==> config.mk <==
export PLATFORM = asap7
export DESIGN_NAME = mat_operand_buffer
export DESIGN_NICKNAME = d
export VERILOG_FILES = /design/src/rtl/mob_pkg.sv /design/src/rtl/mob_mat_store.sv /design/src/rtl/mat_operand_buffer.sv
export SDC_FILE = /design/constraint.sdc
export NUM_CORES = 1
export LEC_CHECK = 0
export ABC_AREA = 1
export BUFFER_PORTS_ARGS = -buffer_cell BUFx3_ASAP7_75t_R
export CORE_MARGIN = 1
export CORE_UTILIZATION = 35
export CORNER = WC
export CTS_BUF_LIST = BUFx2_ASAP7_75t_R
export DETAILED_ROUTE_END_ITERATION = 12
export PLACE_DENSITY = 0.51
export SLEW_MARGIN = 20
export SYNTH_ARGS = -nofsm -noshare
export SYNTH_HDL_FRONTEND = slang
export SYNTH_SLANG_ARGS = --single-unit
==> constraint.sdc <==
# times in ps, capacitances in fF
create_clock -name i_clk -period 570 [get_ports i_clk]
set_input_delay 114 -clock i_clk [delete_from_list [all_inputs] [get_ports i_clk]]
set_output_delay 114 -clock i_clk [all_outputs]
set_load 5 [all_outputs]
==> src/rtl/mob_pkg.sv <==
// rtl/mob_pkg.sv - shared state type, depth constant and dimension check for mat_operand_buffer
package mob_pkg;

   typedef enum logic [2:0] {IDLE, LOAD_W, LOAD_X, STREAM, DONE} state_t;

   localparam int N_DEF     = 3;
   localparam int DEPTH_DEF = N_DEF * N_DEF;

   // A product W*X is only legal when every dimension fits the storage and the inner dimensions agree.
   function automatic logic dims_err(input int unsigned rw, input int unsigned cw,
                                     input int unsigned rx, input int unsigned cx,
                                     input int unsigned n);
      return (rw == 0) || (cw == 0) || (rx == 0) || (cx == 0) ||
             (rw > n) || (cw > n) || (rx > n) || (cx > n) || (cw != rx);
   endfunction

endpackage

==> src/rtl/mob_mat_store.sv <==
// rtl/mob_mat_store.sv - N*N element register array with clear-all and N parallel column or row taps
module mob_mat_store
   import mob_pkg::*;
#(
   parameter int DATA_W   = 4,
   parameter int N        = N_DEF,
   parameter int DEPTH    = DEPTH_DEF,
   parameter int AW       = 4,
   parameter int SEL_W    = 2,
   parameter bit ROW_TAPS = 1'b0
) (
   input  logic                i_clk,
   input  logic                i_rst_n,
   input  logic                i_clr,
   input  logic                i_we,
   input  logic [AW-1:0]       i_waddr,
   input  logic [DATA_W-1:0]   i_wdata,
   input  logic [SEL_W-1:0]    i_sel,
   output logic [N*DATA_W-1:0] o_taps
);

   logic [DATA_W-1:0] r_mem [DEPTH];

   always_ff @(posedge i_clk or negedge i_rst_n) begin
      if (!i_rst_n) begin
         r_mem <= '{default: '0};
      end else if (i_clr) begin
         r_mem <= '{default: '0};
      end else if (i_we) begin
         r_mem[i_waddr] <= i_wdata;
      end
   end

   // Column taps give slice g = mem[g][sel]; row taps give slice g = mem[sel][g].
   always_comb begin
      o_taps = '0;
      for (int g = 0; g < N; g++) begin
         if (ROW_TAPS) begin
            o_taps[g*DATA_W +: DATA_W] = r_mem[AW'(32'(i_sel) * N + g)];
         end else begin
            o_taps[g*DATA_W +: DATA_W] = r_mem[AW'(g * N + 32'(i_sel))];
         end
      end
   end

endmodule

==> src/rtl/mat_operand_buffer.sv <==
// rtl/mat_operand_buffer.sv - loads W then X row-major and streams one W column / X row per beat to the MAC array
module mat_operand_buffer
   import mob_pkg::*;
#(
   parameter int DATA_W = 4,
   parameter int N      = N_DEF,
   parameter int DIM_W  = $clog2(N + 1)
) (
   input  logic                i_clk,
   input  logic                i_rst_n,
   input  logic                i_clear,
   input  logic                i_start,
   input  logic [DIM_W-1:0]    i_rows_w,
   input  logic [DIM_W-1:0]    i_cols_w,
   input  logic [DIM_W-1:0]    i_rows_x,
   input  logic [DIM_W-1:0]    i_cols_x,
   input  logic                i_in_valid,
   input  logic [DATA_W-1:0]   i_in_data,
   output logic                o_in_ready,
   output logic                o_out_valid,
   input  logic                i_out_ready,
   output logic [N*DATA_W-1:0] o_out_w,
   output logic [N*DATA_W-1:0] o_out_x,
   output logic                o_out_last,
   output logic                o_mac_clear,
   output logic                o_busy,
   output logic                o_err
);

   localparam int DEPTH = N * N;
   localparam int AW    = (DEPTH > 1) ? $clog2(DEPTH) : 1;

   state_t              r_state;
   logic [DIM_W-1:0]    r_rw, r_cw, r_rx, r_cx;
   logic [DIM_W-1:0]    r_row, r_col, r_k;
   logic                r_in_ready, r_out_valid, r_out_last, r_mac_clear, r_busy, r_err;

   logic                w_start_ok, w_dims_bad, w_accept, w_xfer;
   logic                w_row_end, w_mat_end, w_mem_clr, w_we_w, w_we_x;
   logic [DIM_W-1:0]    w_rows, w_cols;
   logic [AW-1:0]       w_waddr;
   logic [N*DATA_W-1:0] w_taps_w, w_taps_x;

   assign w_start_ok = i_start && !i_clear && ((r_state == IDLE) || (r_state == DONE));
   assign w_dims_bad = dims_err(32'(i_rows_w), 32'(i_cols_w), 32'(i_rows_x), 32'(i_cols_x), N);
   assign w_accept   = i_in_valid && r_in_ready;
   assign w_xfer     = r_out_valid && i_out_ready;

   // One shared row/column walker serves both load phases; bounds switch with the phase.
   assign w_rows    = (r_state == LOAD_X) ? r_rx : r_rw;
   assign w_cols    = (r_state == LOAD_X) ? r_cx : r_cw;
   assign w_row_end = (r_col == w_cols - DIM_W'(1));
   assign w_mat_end = w_row_end && (r_row == w_rows - DIM_W'(1));
   assign w_waddr   = AW'(r_row) * AW'(N) + AW'(r_col);

   assign w_mem_clr = i_clear || (w_start_ok && !w_dims_bad);
   assign w_we_w    = w_accept && (r_state == LOAD_W);
   assign w_we_x    = w_accept && (r_state == LOAD_X);

   mob_mat_store #(
      .DATA_W(DATA_W), .N(N), .DEPTH(DEPTH), .AW(AW), .SEL_W(DIM_W), .ROW_TAPS(1'b0)
   ) u_store_w (
      .i_clk(i_clk), .i_rst_n(i_rst_n), .i_clr(w_mem_clr), .i_we(w_we_w),
      .i_waddr(w_waddr), .i_wdata(i_in_data), .i_sel(r_k), .o_taps(w_taps_w)
   );

   mob_mat_store #(
      .DATA_W(DATA_W), .N(N), .DEPTH(DEPTH), .AW(AW), .SEL_W(DIM_W), .ROW_TAPS(1'b1)
   ) u_store_x (
      .i_clk(i_clk), .i_rst_n(i_rst_n), .i_clr(w_mem_clr), .i_we(w_we_x),
      .i_waddr(w_waddr), .i_wdata(i_in_data), .i_sel(r_k), .o_taps(w_taps_x)
   );

   always_ff @(posedge i_clk or negedge i_rst_n) begin
      if (!i_rst_n) begin
         r_state     <= IDLE;
         r_rw        <= '0;
         r_cw        <= '0;
         r_rx        <= '0;
         r_cx        <= '0;
         r_row       <= '0;
         r_col       <= '0;
         r_k         <= '0;
         r_in_ready  <= 1'b0;
         r_out_valid <= 1'b0;
         r_out_last  <= 1'b0;
         r_mac_clear <= 1'b0;
         r_busy      <= 1'b0;
         r_err       <= 1'b0;
      end else if (i_clear) begin
         r_state     <= IDLE;
         r_row       <= '0;
         r_col       <= '0;
         r_k         <= '0;
         r_in_ready  <= 1'b0;
         r_out_valid <= 1'b0;
         r_out_last  <= 1'b0;
         r_mac_clear <= 1'b0;
         r_busy      <= 1'b0;
         r_err       <= 1'b0;
      end else begin
         r_mac_clear <= 1'b0;
         case (r_state)
            IDLE, DONE: begin
               if (w_start_ok) begin
                  if (w_dims_bad) begin
                     r_err   <= 1'b1;
                     r_state <= IDLE;
                  end else begin
                     r_err      <= 1'b0;
                     r_rw       <= i_rows_w;
                     r_cw       <= i_cols_w;
                     r_rx       <= i_rows_x;
                     r_cx       <= i_cols_x;
                     r_row      <= '0;
                     r_col      <= '0;
                     r_k        <= '0;
                     r_in_ready <= 1'b1;
                     r_busy     <= 1'b1;
                     r_state    <= LOAD_W;
                  end
               end
            end
            LOAD_W, LOAD_X: begin
               if (w_accept) begin
                  if (w_row_end) begin
                     r_col <= '0;
                     r_row <= w_mat_end ? '0 : r_row + DIM_W'(1);
                  end else begin
                     r_col <= r_col + DIM_W'(1);
                  end
                  if (w_mat_end) begin
                     if (r_state == LOAD_W) begin
                        r_state <= LOAD_X;
                     end else begin
                        r_state     <= STREAM;
                        r_in_ready  <= 1'b0;
                        r_out_valid <= 1'b1;
                        r_mac_clear <= 1'b1;
                        r_k         <= '0;
                        r_out_last  <= (r_cw == DIM_W'(1));
                     end
                  end
               end
            end
            STREAM: begin
               if (w_xfer) begin
                  if (r_out_last) begin
                     r_state     <= DONE;
                     r_out_valid <= 1'b0;
                     r_out_last  <= 1'b0;
                     r_busy      <= 1'b0;
                  end else begin
                     r_k        <= r_k + DIM_W'(1);
                     r_out_last <= (r_k + DIM_W'(2) == r_cw);
                  end
               end
            end
            default: r_state <= IDLE;
         endcase
      end
   end

   assign o_in_ready  = r_in_ready;
   assign o_out_valid = r_out_valid;
   assign o_out_last  = r_out_last;
   assign o_mac_clear = r_mac_clear;
   assign o_busy      = r_busy;
   assign o_err       = r_err;
   assign o_out_w     = r_out_valid ? w_taps_w : '0;
   assign o_out_x     = r_out_valid ? w_taps_x : '0;

endmodule

==> flow_metrics.env, run 1 <==
export IMPL_clkLatencyLatePin_ps=109
export IMPL_ant_nets=0
export IMPL_crit_slowest_cell="DFFASRHQNx1"
export IMPL_relSlewSlack=0.244
export IMPL_syn_area_um2=87.2
export IMPL_synth_cell_type_count=36
export IMPL_postSynthCellCount=622
export IMPL_ys_ff_latch=95
export IMPL_io_buffers=47
export IMPL_dr_pass1_iters=4
export IMPL_synthFlopType="DFFASRHQNx1"
export IMPL_final_cell_count_no_fill=916
export IMPL_crit_fanout=6
export IMPL_ctsRootBufferMaster="BUFx2"
export IMPL_start_util=0.354
export IMPL_first_iter_violations=91
export IMPL_p_int_mw=0.236
export IMPL_async_flop_share=1.00
export IMPL_setup_slack_ps=-23.6
export IMPL_cp_end_kind="output pin"
export IMPL_chipHeight_um=17.8
export IMPL_setup_violations_final=22
export IMPL_num_rows=58
export IMPL_maxCapViolations=0
export IMPL_p_seq_frac=0.299
export IMPL_syn_to_final_growth_pct=18.7
export IMPL_fin_nets=814
export IMPL_finalHoldViolCount=0
export IMPL_h_tree_depth=3
export IMPL_wire_per_inst_um=2.40
export IMPL_dpl_hpwl_mm=1.73
export IMPL_ys_warnings_count=1
export IMPL_grt_pass1_wl_mm=3.37
export IMPL_pre_cts_slack_ps=30.1
export IMPL_worst_slew_pin_slew_ps=242
export IMPL_grt_max_degree=49
export IMPL_synth_adder_area_share=0.00234
export IMPL_drive_gt1_frac=0.249
export IMPL_timing_final_crit_period_ps=594
export IMPL_cp_start_kind="flip-flop"
export IMPL_finalCritPeriodShare=1.04
export IMPL_holdCritPathClass="primary input to flip-flop"
export IMPL_route_vias_total=6522
export IMPL_cts_buffer_depth=2
export IMPL_pin_count=48
export IMPL_drt_total_wl_mm=2.20
export IMPL_clockPowerShare=0.156
export IMPL_rsz0062_at_grt="yes"
export IMPL_synth_top_area_share=0.413
export IMPL_dp_cells=882
export IMPL_grt_overflow_total=0
export IMPL_fin_skew_ps=10.8
export IMPL_slowest_delay_ps=137
export IMPL_synth_xor_area_frac=0.00753
export IMPL_crit_chain="BUFx3, NOR2x1, INVx2, BUFx6f, OA22x2, AOI221x1, BUFx3"
export IMPL_multiInputGateArea_um2=46.2
export IMPL_p_sw_frac=0.504
export IMPL_worstPathArrival_ps=480
export IMPL_violations="setup timing"
export IMPL_n_antenna_cell=0
export IMPL_avgSynthCellArea_um2=0.140
export IMPL_outcome="finished, violations left"
export IMPL_crit_required_ps=456
export IMPL_via_per_inst=7.12
export IMPL_yosys_top_cells_area="DFFASRHQNx1 (41%), OAI21x1 (10%), AO21x1 (6.4%)"
export IMPL_fillers=1263
export IMPL_fmax_mhz=1680
export IMPL_synth_comb_area_leader="compound AO/OA/AOI/OAI gates"
export IMPL_die_w_um=17.8
export IMPL_ff_latch_area_um2=36.0
export IMPL_p_sw_mw=0.241
export IMPL_final_max_slew_viol_count=0
export IMPL_cts_tree="built"
export IMPL_cts_sinks=95
export IMPL_power_density_nw_per_um2=4620
export IMPL_die_area_um2=316
export IMPL_cpMostUsedCell="BUFx3"
export IMPL_ir_worst_vdd_uv=1580
export IMPL_core_area_um2=246
export IMPL_grt_use_total=0.0849
export IMPL_path_class="flip-flop to output pin"
export IMPL_synth_seq_area_share=0.413
export IMPL_drcViolationCount=0
export IMPL_p_leak_nw=1220
export IMPL_clkTransAtPathRegs_ps=76
export IMPL_grt_pass1_vias=5992
export IMPL_synth_compound_area_frac=0.291
export IMPL_synth_simple_area_share=0.229
export IMPL_gp_congestion=0.575
export IMPL_numCtsBuffers=9
export IMPL_power_frac_comb=0.545
export IMPL_yosysTopAreaCell="DFFASRHQNx1"
[worst max-delay path: cells and delay by family, from the launching register on]
kind                   cells  cell delay, ps
buffers and inverters      4             146
flip-flops                 1             137
AO/OA/AOI/OAI              2              68
AND/OR/NAND/NOR            1              18
[synthesized netlist by cell type (all sizes together), types with 8 or more instances]
master	count
AND2	22
AND3	46
OAI21	75
NOR2	63
OA21	25
DFFASRHQN	95
AOI21	21
NAND2	61
NAND3	8
OAI22	15
AO21	65
OR3	11
OA22	12
INV	52
BUF	31
[worst paths after layout]
| kind | startpoint | end | slack, ps | depth (start not counted) |
|---|---|---|---|---|
| hold reg to reg | u_store_w.r_mem[19]$_DFFE_PN0P_ | u_store_w.r_mem[19]$_DFFE_PN0P_ | 79 | 1 |
| max in group asynchronous | i_rst_n | u_store_x.r_mem[2]$_DFFE_PN0P_ | 386 | 2 |
| setup reg to reg | r_state[0]$_DFFE_PN0P_ | u_store_x.r_mem[9]$_DFFE_PN0P_ | 23 | 9 |
| hold / removal | i_cols_x[0] | r_cx[0]$_DFFE_PN0P_ | 21 | 2 |
| setup / recovery | r_k[1]$_DFFE_PN0P_ | o_out_w[5] | -24 | 7 |
| min in group asynchronous | i_rst_n | u_store_x.r_mem[28]$_DFFE_PN0P_ | 29 | 1 |
[metrics by stage]
stage / hold slack (ps) / area, um^2 / TNS, ps / total power [mW] / utilization
2_1_floorplan: 77.7 / 91.3 / 0 / 0.356 / -
5_1_grt: 7.89 / 103 / -869 / 0.499 / 0.420
3_5_place_dp: 81.7 / 99.1 / 0 / 0.399 / 0.403
6_report: 20.9 / 103 / -238 / 0.478 / 0.420
4_1_cts: 13.2 / 103 / -452 / 0.479 / 0.419
3_3_place_gp: 82.3 / 99.1 / 0 / 0.397 / 0.403
[what timing repair did]
item | 4_1_cts | 5_1_grt
setup buffers | 12 | 1
endpoints found under the setup margin | 24 | 39
resized for setup | 59 | 5
pin swaps | 13 | 11
gates cloned | 4 | 1
hold buffers | 0 | 0
[power groups by stage]
stage / clock network (mW) / logic [mW] / registers, mW
floorplan: 0 / 0.215 / 0.141
global placement: 0 / 0.250 / 0.147
detailed placement: 0 / 0.252 / 0.147
CTS: 0.0762 / 0.260 / 0.143
global route: 0.0802 / 0.274 / 0.145
finish: 0.0745 / 0.260 / 0.143
[area by class of cell]
cell class	instances	area share
repair buffers	99	0.0957
inverters	52	0.0241
tie cells	95	0.0402
flip-flops and latches	95	0.348
multi-input cells	443	0.447
clock buffers	9	0.00634
well taps	116	0.0327
clock inverters	7	0.00564
[cell families (layout without fill, tap and decap cells)]
group / Yosys count / count (layout)
other: 1 / 95
buffers and inverters: 83 / 167
flip-flops: 95 / 95
AO/OA/AOI/OAI: 224 / 224
adder cells (fa/ha/maj): 1 / 1
AND/OR/NAND/NOR: 214 / 214
XOR/XNOR: 4 / 4
[state kept, by name, indices dropped and copies added (netlist names)]
| signal | flops |
|---|---|
| o_out_valid | 1 |
| o_err | 1 |
| r_row | 2 |
| o_in_ready | 1 |
| u_store_x.r_mem | 36 |
| o_out_last | 1 |
| o_busy | 1 |
| r_cw | 2 |
| r_state | 3 |
| r_k | 2 |
| r_col | 2 |
| r_rw | 2 |
| o_mac_clear | 1 |
| u_store_w.r_mem | 36 |
| r_cx | 2 |
| r_rx | 2 |
[placed cells by master (no fill, tap or decap), drive strengths merged, types with 7 or more instances in the layout]
master     netlist  routed
AOI21           21      21
OA22            12      12
AND3            46      46
OAI22           15      15
OA21            25      25
OR3             11      11
NAND3            8       8
DFFASRHQN       95      95
NAND2           61      61
OAI21           75      75
AND2            22      22
AOI221           7       7
INV             52      59
BUF             31     108
TIEHI            1      95
AO21            65      65
NOR2            63      63
[metal layers]
| layer | GRT usage | part of all wire | wire (um) |
|---|---|---|---|
| M7 | 0 | 0 | 0 |
| M5 | 0.0183 | 0.018 | 39 |
| M2 | 0.200 | 0.40 | 885 |
| M3 | 0.180 | 0.52 | 1150 |
| M4 | 0.0140 | 0.056 | 124 |
| M6 | 0 | 0 | 0 |
(Power assumes the default switching activity.)
==> inputs of run 2 (changes only) <==
--- a/config.mk
+++ b/config.mk
@@ -17,3 +17,4 @@
 export SYNTH_ARGS = -nofsm -noshare
 export SYNTH_HDL_FRONTEND = slang
 export SYNTH_SLANG_ARGS = --single-unit
+export TNS_END_PERCENT = 5
==> run 2 against run 1 <==
  * The flow still finishes with violations (setup timing)
  * Via count down 0.15%
  * Global-route usage down 0.091 points
  * Setup slack worse by 4.6 ps
  * Largest power group unchanged
==> flow_metrics.env, run 2 (synthesis results as in run 1) <==
export IMPL_die_w_um=17.8
export IMPL_reg2reg_from="r_state[0]$_DFFE_PN0P_"
export IMPL_clkTransAtPathRegs_ps=77
export IMPL_maxCapViolations=0
export IMPL_cp_num_buf_inv=4
export IMPL_rsz0062_at_grt="yes"
export IMPL_highest_layer="M5"
export IMPL_syn_to_final_growth_pct=17.5
export IMPL_m3_length_mm=1.14
export IMPL_gp_congestion=0.575
export IMPL_wl_m4_um=120
export IMPL_numCtsBuffers=9
export IMPL_grt_pass1_wl_mm=3.34
export IMPL_grt_use_total=0.0840
export IMPL_dpl_cell_area_um2=99.1
export IMPL_first_iter_violations=120
export IMPL_pin_count=48
export IMPL_finalHoldViolCount=0
export IMPL_n_antenna_cell=0
export IMPL_slowest_delay_ps=133
export IMPL_grt_max_degree=49
export IMPL_timing_final_crit_period_ps=598
export IMPL_fin_nets=806
export IMPL_dpl_hpwl_mm=1.73
export IMPL_final_max_slew_viol_count=0
export IMPL_worst_slew_pin_slew_ps=244
export IMPL_crit_fanout=11
export IMPL_reg_largest_list="u_store_w.r_mem (36), u_store_x.r_mem (36), r_state (3)"
export IMPL_route_vias_total=6512
export IMPL_min_delay_start="i_cols_x[0]"
export IMPL_fin_skew_ps=10.7
export IMPL_crit_slowest_cell="DFFASRHQNx1"
export IMPL_fmax_mhz=1670
export IMPL_startpoint="r_k[1]$_DFFE_PN0P_"
export IMPL_fillers=1254
export IMPL_ir_worst_vdd_uv=1580
export IMPL_wire_per_inst_um=2.40
export IMPL_h_tree_depth=3
export IMPL_stdcell_area_um2=102
export IMPL_cp_start_kind="flip-flop"
export IMPL_via_per_inst=7.17
export IMPL_outcome="finished, violations left"
export IMPL_num_rows=58
export IMPL_cts_tree="built"
export IMPL_worstPathArrival_ps=484
export IMPL_start_util=0.354
export IMPL_ant_nets=0
export IMPL_chipHeight_um=17.8
export IMPL_pre_cts_slack_ps=30.1
export IMPL_cp_end_kind="output pin"
export IMPL_grt_overflow_total=0
export IMPL_drcViolationCount=0
export IMPL_power_density_nw_per_um2=4620
export IMPL_path_class="flip-flop to output pin"
export IMPL_holdBufCountCts=0
export IMPL_core_area_um2=246
export IMPL_crit_family="buffers and inverters"
export IMPL_cts_sinks=95
export IMPL_crit_chain="INVx1, NOR2x1, INVx2, BUFx6f, OA22x2, AOI221x1, BUFx3"
export IMPL_finalCritPeriodShare=1.05
export IMPL_setup_violations_final=22
export IMPL_relSlewSlack=0.238
export IMPL_r2r_slack_ps=16
export IMPL_setup_slack_ps=-28.1
export IMPL_drive_gt1_frac=0.239
export IMPL_mostFrequentLayoutCells="DFFASRHQNx1 (95), TIEHIx1 (95), OAI21x1 (75)"
export IMPL_violations="setup timing"
export IMPL_dr_pass1_iters=3
export IMPL_io_buffers=47
export IMPL_ctsRootBufferMaster="BUFx2"
export IMPL_grt_pass1_vias=5938
export IMPL_crit_required_ps=456
export IMPL_holdCritPathClass="primary input to flip-flop"
export IMPL_cts_buffer_depth=2
export IMPL_holdWs_ps=21.6
export IMPL_drt_total_wl_mm=2.18
export IMPL_m2Wirelength_um=880
export IMPL_p_leak_nw=1190
export IMPL_die_area_um2=316
export IMPL_clkLatencyLatePin_ps=109
export IMPL_power_mw=0.473
==> run 2: cell type report <==
cell class | instances | area (um^2) | area share
Clock inverter | 7 | 0.583 | 0.00570
Tap cell | 116 | 3.38 | 0.0330
Clock buffer | 9 | 0.656 | 0.00641
Inverter | 52 | 2.45 | 0.0239
Multi-Input combinational cell | 443 | 46.2 | 0.451
Timing Repair Buffer | 91 | 8.95 | 0.0874
Tie cell | 95 | 4.16 | 0.0406
Sequential cell | 95 | 36.0 | 0.352
==> run 2: path summary, 6_finish.rpt <==
| path | to | cells after the start |
|---|---|---|
| hold / removal | r_cx[0]$_DFFE_PN0P_ | 2 |
| min in group asynchronous | u_store_x.r_mem[30]$_DFFE_PN0P_ | 1 |
| max in group asynchronous | u_store_x.r_mem[2]$_DFFE_PN0P_ | 2 |
| setup / recovery | o_out_w[5] | 7 |
| hold reg to reg | u_store_w.r_mem[19]$_DFFE_PN0P_ | 1 |
| setup reg to reg | u_store_x.r_mem[9]$_DFFE_PN0P_ | 9 |
==> run 2: worst register-to-register path, stage by stage (launching register included) <==
cell and delay (ps):
DFFASRHQNx1 149, AND2x2 61, AND3x4 45, AND2x4 38
NOR2x2 25, BUFx4 80, AND2x2 57, AND2x2 34
NAND2x1 19, OAI21x1 18
==> run 2: metal layers <==
metal	GRT usage	vias to the layer above
M7	0	-
M6	0	0
M5	0.0183	0
M4	0.0141	43
M3	0.178	305
M2	0.198	3806
M1	-	2358
==> run 2: where the power goes <==
group	internal [mW]	switching, mW
Combinational	0.0907	0.163
Sequential	0.123	0.0201
Clock	0.0180	0.0569
==> run 2: timing repair <==
action / 4_1_cts / 5_1_grt
pin swaps: 4 / 2
gates resized for setup: 27 / 16
hold endpoints to repair: 0 / 0
endpoints found under the setup margin: 24 / 39
setup buffers: 8 / 2
==> run 2: metrics by stage <==
step                      TNS (ps)  utilization  cells
after floorplan                  0            -    716
after detailed placement         0        0.403    882
after global routing         -1043        0.416    908
after CTS                     -597        0.413    906
final                         -413        0.416    908
after global placement           0        0.403    882
==> inputs of run 3 (changes only) <==
--- a/config.mk
+++ b/config.mk
@@ -8,11 +8,11 @@
 export ABC_AREA = 1
 export BUFFER_PORTS_ARGS = -buffer_cell BUFx3_ASAP7_75t_R
 export CORE_MARGIN = 1
-export CORE_UTILIZATION = 35
+export CORE_UTILIZATION = 38
 export CORNER = WC
 export CTS_BUF_LIST = BUFx2_ASAP7_75t_R
 export DETAILED_ROUTE_END_ITERATION = 12
-export PLACE_DENSITY = 0.51
+export PLACE_DENSITY = 0.55
 export SLEW_MARGIN = 20
 export SYNTH_ARGS = -nofsm -noshare
 export SYNTH_HDL_FRONTEND = slang
==> run 3 against run 2 <==
  * The flow still finishes with violations (setup timing)
  * Power rose by 0.18%
  * Sequential share of layout area grew 0.075 points
  * Die area shrank 7.0%
  * Cell area fell by 0.21%
  * Setup slack got worse by 17 ps
  * Register-to-register slack improved by 9 ps
  * First-iteration DRC count up 4.2%
  * Utilization grew 4.1 points
  * Clock power grew 3.7%
  * Critical endpoint unchanged
==> flow_metrics.env, run 3 (synthesis results as in run 1) <==
export IMPL_outcome="finished, violations left"
export IMPL_violations="setup timing"
export IMPL_clkLatencyLatePin_ps=109
export IMPL_io_buffers=47
export IMPL_fmax_mhz=1630
export IMPL_post_route_util=0.457
export IMPL_cp_start_kind="flip-flop"
export IMPL_holdWs_ps=14.0
export IMPL_worst_slew_pin_slew_ps=181
export IMPL_drive_gt1_frac=0.238
export IMPL_pin_count=48
export IMPL_grt_use_total=0.0879
export IMPL_reg2reg_from="r_state[1]$_DFFE_PN0P_"
export IMPL_m2Wirelength_um=834
export IMPL_first_iter_violations=125
export IMPL_cts_tree="built"
export IMPL_fillers=1194
export IMPL_p_seq_frac=0.298
export IMPL_gp_congestion=0.576
export IMPL_cts_buffer_depth=2
export IMPL_cts_sinks=95
export IMPL_grt_overflow_total=0
export IMPL_dr_pass1_iters=4
export IMPL_grt_max_degree=42
export IMPL_route_vias_total=6384
export IMPL_power_density_nw_per_um2=4640
export IMPL_h_tree_depth=3
export IMPL_highest_layer="M5"
export IMPL_grt_pass1_vias=5871
export IMPL_m3_length_mm=1.11
export IMPL_ant_nets=0
export IMPL_final_cell_count_no_fill=901
export IMPL_p_leak_nw=1160
export IMPL_chipHeight_um=17.1
export IMPL_via_per_inst=7.09
export IMPL_ff2ff_path_depth=9
export IMPL_crit_fanout=6
export IMPL_worstPathArrival_ps=501
export IMPL_setup_slack_ps=-45.0
export IMPL_fin_nets=805
export IMPL_crit_required_ps=456
export IMPL_path_class="flip-flop to output pin"
export IMPL_clockPowerShare=0.164
export IMPL_relSlewSlack=0.435
export IMPL_power_frac_comb=0.537
export IMPL_ctsRootBufferMaster="BUFx2"
export IMPL_start_util=0.390
export IMPL_cp_end_kind="output pin"
export IMPL_ir_worst_vdd_uv=1320
export IMPL_timing_final_crit_period_ps=615
export IMPL_drcViolationCount=0
export IMPL_finalHoldViolCount=0
export IMPL_fin_skew_ps=11.6
export IMPL_setup_violations_final=24
export IMPL_p_sw_frac=0.506
export IMPL_drt_total_wl_mm=2.11
export IMPL_maxCapViolations=0
export IMPL_r2r_end="u_store_w.r_mem[23]$_DFFE_PN0P_"
export IMPL_mostFrequentLayoutCells="DFFASRHQNx1 (95), TIEHIx1 (95), OAI21x1 (75)"
export IMPL_p_int_mw=0.233
export IMPL_die_w_um=17.1
export IMPL_clkTransAtPathRegs_ps=77
export IMPL_holdCritPathClass="primary input to asynchronous set/reset pin"
export IMPL_core_area_um2=224
export IMPL_numCtsBuffers=9
export IMPL_grt_pass1_wl_mm=3.27
export IMPL_final_max_slew_viol_count=0
export IMPL_wl_m4_um=129
export IMPL_n_antenna_cell=0
export IMPL_finalCritPeriodShare=1.08
export IMPL_die_area_um2=294
export IMPL_dp_cells=878
export IMPL_dpl_hpwl_mm=1.70
export IMPL_final_setup_tns_ps=-730
export IMPL_holdBufCountCts=0
export IMPL_syn_to_final_growth_pct=17.2
export IMPL_rsz0062_at_grt="yes"
export IMPL_reg_largest_list="u_store_w.r_mem (36), u_store_x.r_mem (36), r_state (3)"
export IMPL_wire_per_inst_um=2.35
export IMPL_r2r_slack_ps=25
export IMPL_p_sw_mw=0.240
export IMPL_num_rows=55
-- run 3: cell count changes in the layout (fill, tap and decap cells not counted), sizes merged --
cell     previous run  this run
INV                59        57
CKINVDC             0         2
BUF               100        99
-- run 3: power by group through the flow --
stage	Combinational (mW)	Sequential (mW)	Clock [mW]
2_1_floorplan	0.215	0.141	0
3_3_place_gp	0.251	0.145	0
3_5_place_dp	0.253	0.144	0
4_1_cts	0.255	0.141	0.0799
5_1_grt	0.267	0.143	0.0842
6_report	0.255	0.141	0.0777
-- run 3: layer usage --
metal  vias to the layer above  GRT usage
M3                         302      0.187
M7                           -          0
M6                           0          0
M5                           0     0.0209
M2                        3686      0.204
M1                        2356          -
M4                          40     0.0139
-- run 3: worst max-delay path by stage --
stage	startpoint	endpoint	slack [ps]
4_1_cts	r_k[1]$_DFFE_PN0P_	o_out_w[5]	-51
2_1_floorplan	r_k[0]$_DFFE_PN0P_	o_out_x[1]	10
5_1_grt	r_k[1]$_DFFE_PN0P_	o_out_w[5]	-71
3_5_place_dp	i_rows_x[0]	u_store_w.r_mem[18]$_DFFE_PN0P_	37
3_3_place_gp	i_rows_x[0]	u_store_x.r_mem[29]$_DFFE_PN0P_	39
6_report	r_k[1]$_DFFE_PN0P_	o_out_w[5]	-45
-- run 3: cell type report --
cell class              instances  area [um^2]  share of cell area
multi-input cells             443         46.2               0.452
flip-flops and latches         95         36.0               0.353
repair buffers                 90         8.40              0.0822
tie cells                      95         4.16              0.0407
well taps                     110         3.21              0.0314
inverters                      52         2.45              0.0240
clock inverters                 7         1.09              0.0107
clock buffers                   9        0.656             0.00642
-- run 3: metrics by stage --
| stage | instance area (um^2) | total power [mW] | setup slack, ps |
|---|---|---|---|
| 2_1_floorplan | 91.3 | 0.356 | 10.5 |
| 3_3_place_gp | 99.2 | 0.395 | 38.8 |
| 3_5_place_dp | 99.2 | 0.397 | 37.0 |
| 4_1_cts | 102 | 0.476 | -50.8 |
| 5_1_grt | 102 | 0.494 | -70.8 |
| 6_report | 102 | 0.474 | -45.0 |
-- run 3: critical path: stages, from the launching register on --
cell and delay [ps]:
DFFASRHQNx1 140, INVx1 39, NOR2x1 30, INVx2 34, BUFx6f 40, OA22x2 35
AOI221x1 24, BUFx3 48
-- run 3: what timing repair did --
item | in CTS | in global routing
setup buffers | 5 | 1
cloned | 1 | 0
endpoints found under the setup margin | 24 | 24
pin swaps | 5 | 1
endpoints found under the hold margin | 0 | 0
resized for setup | 31 | 0
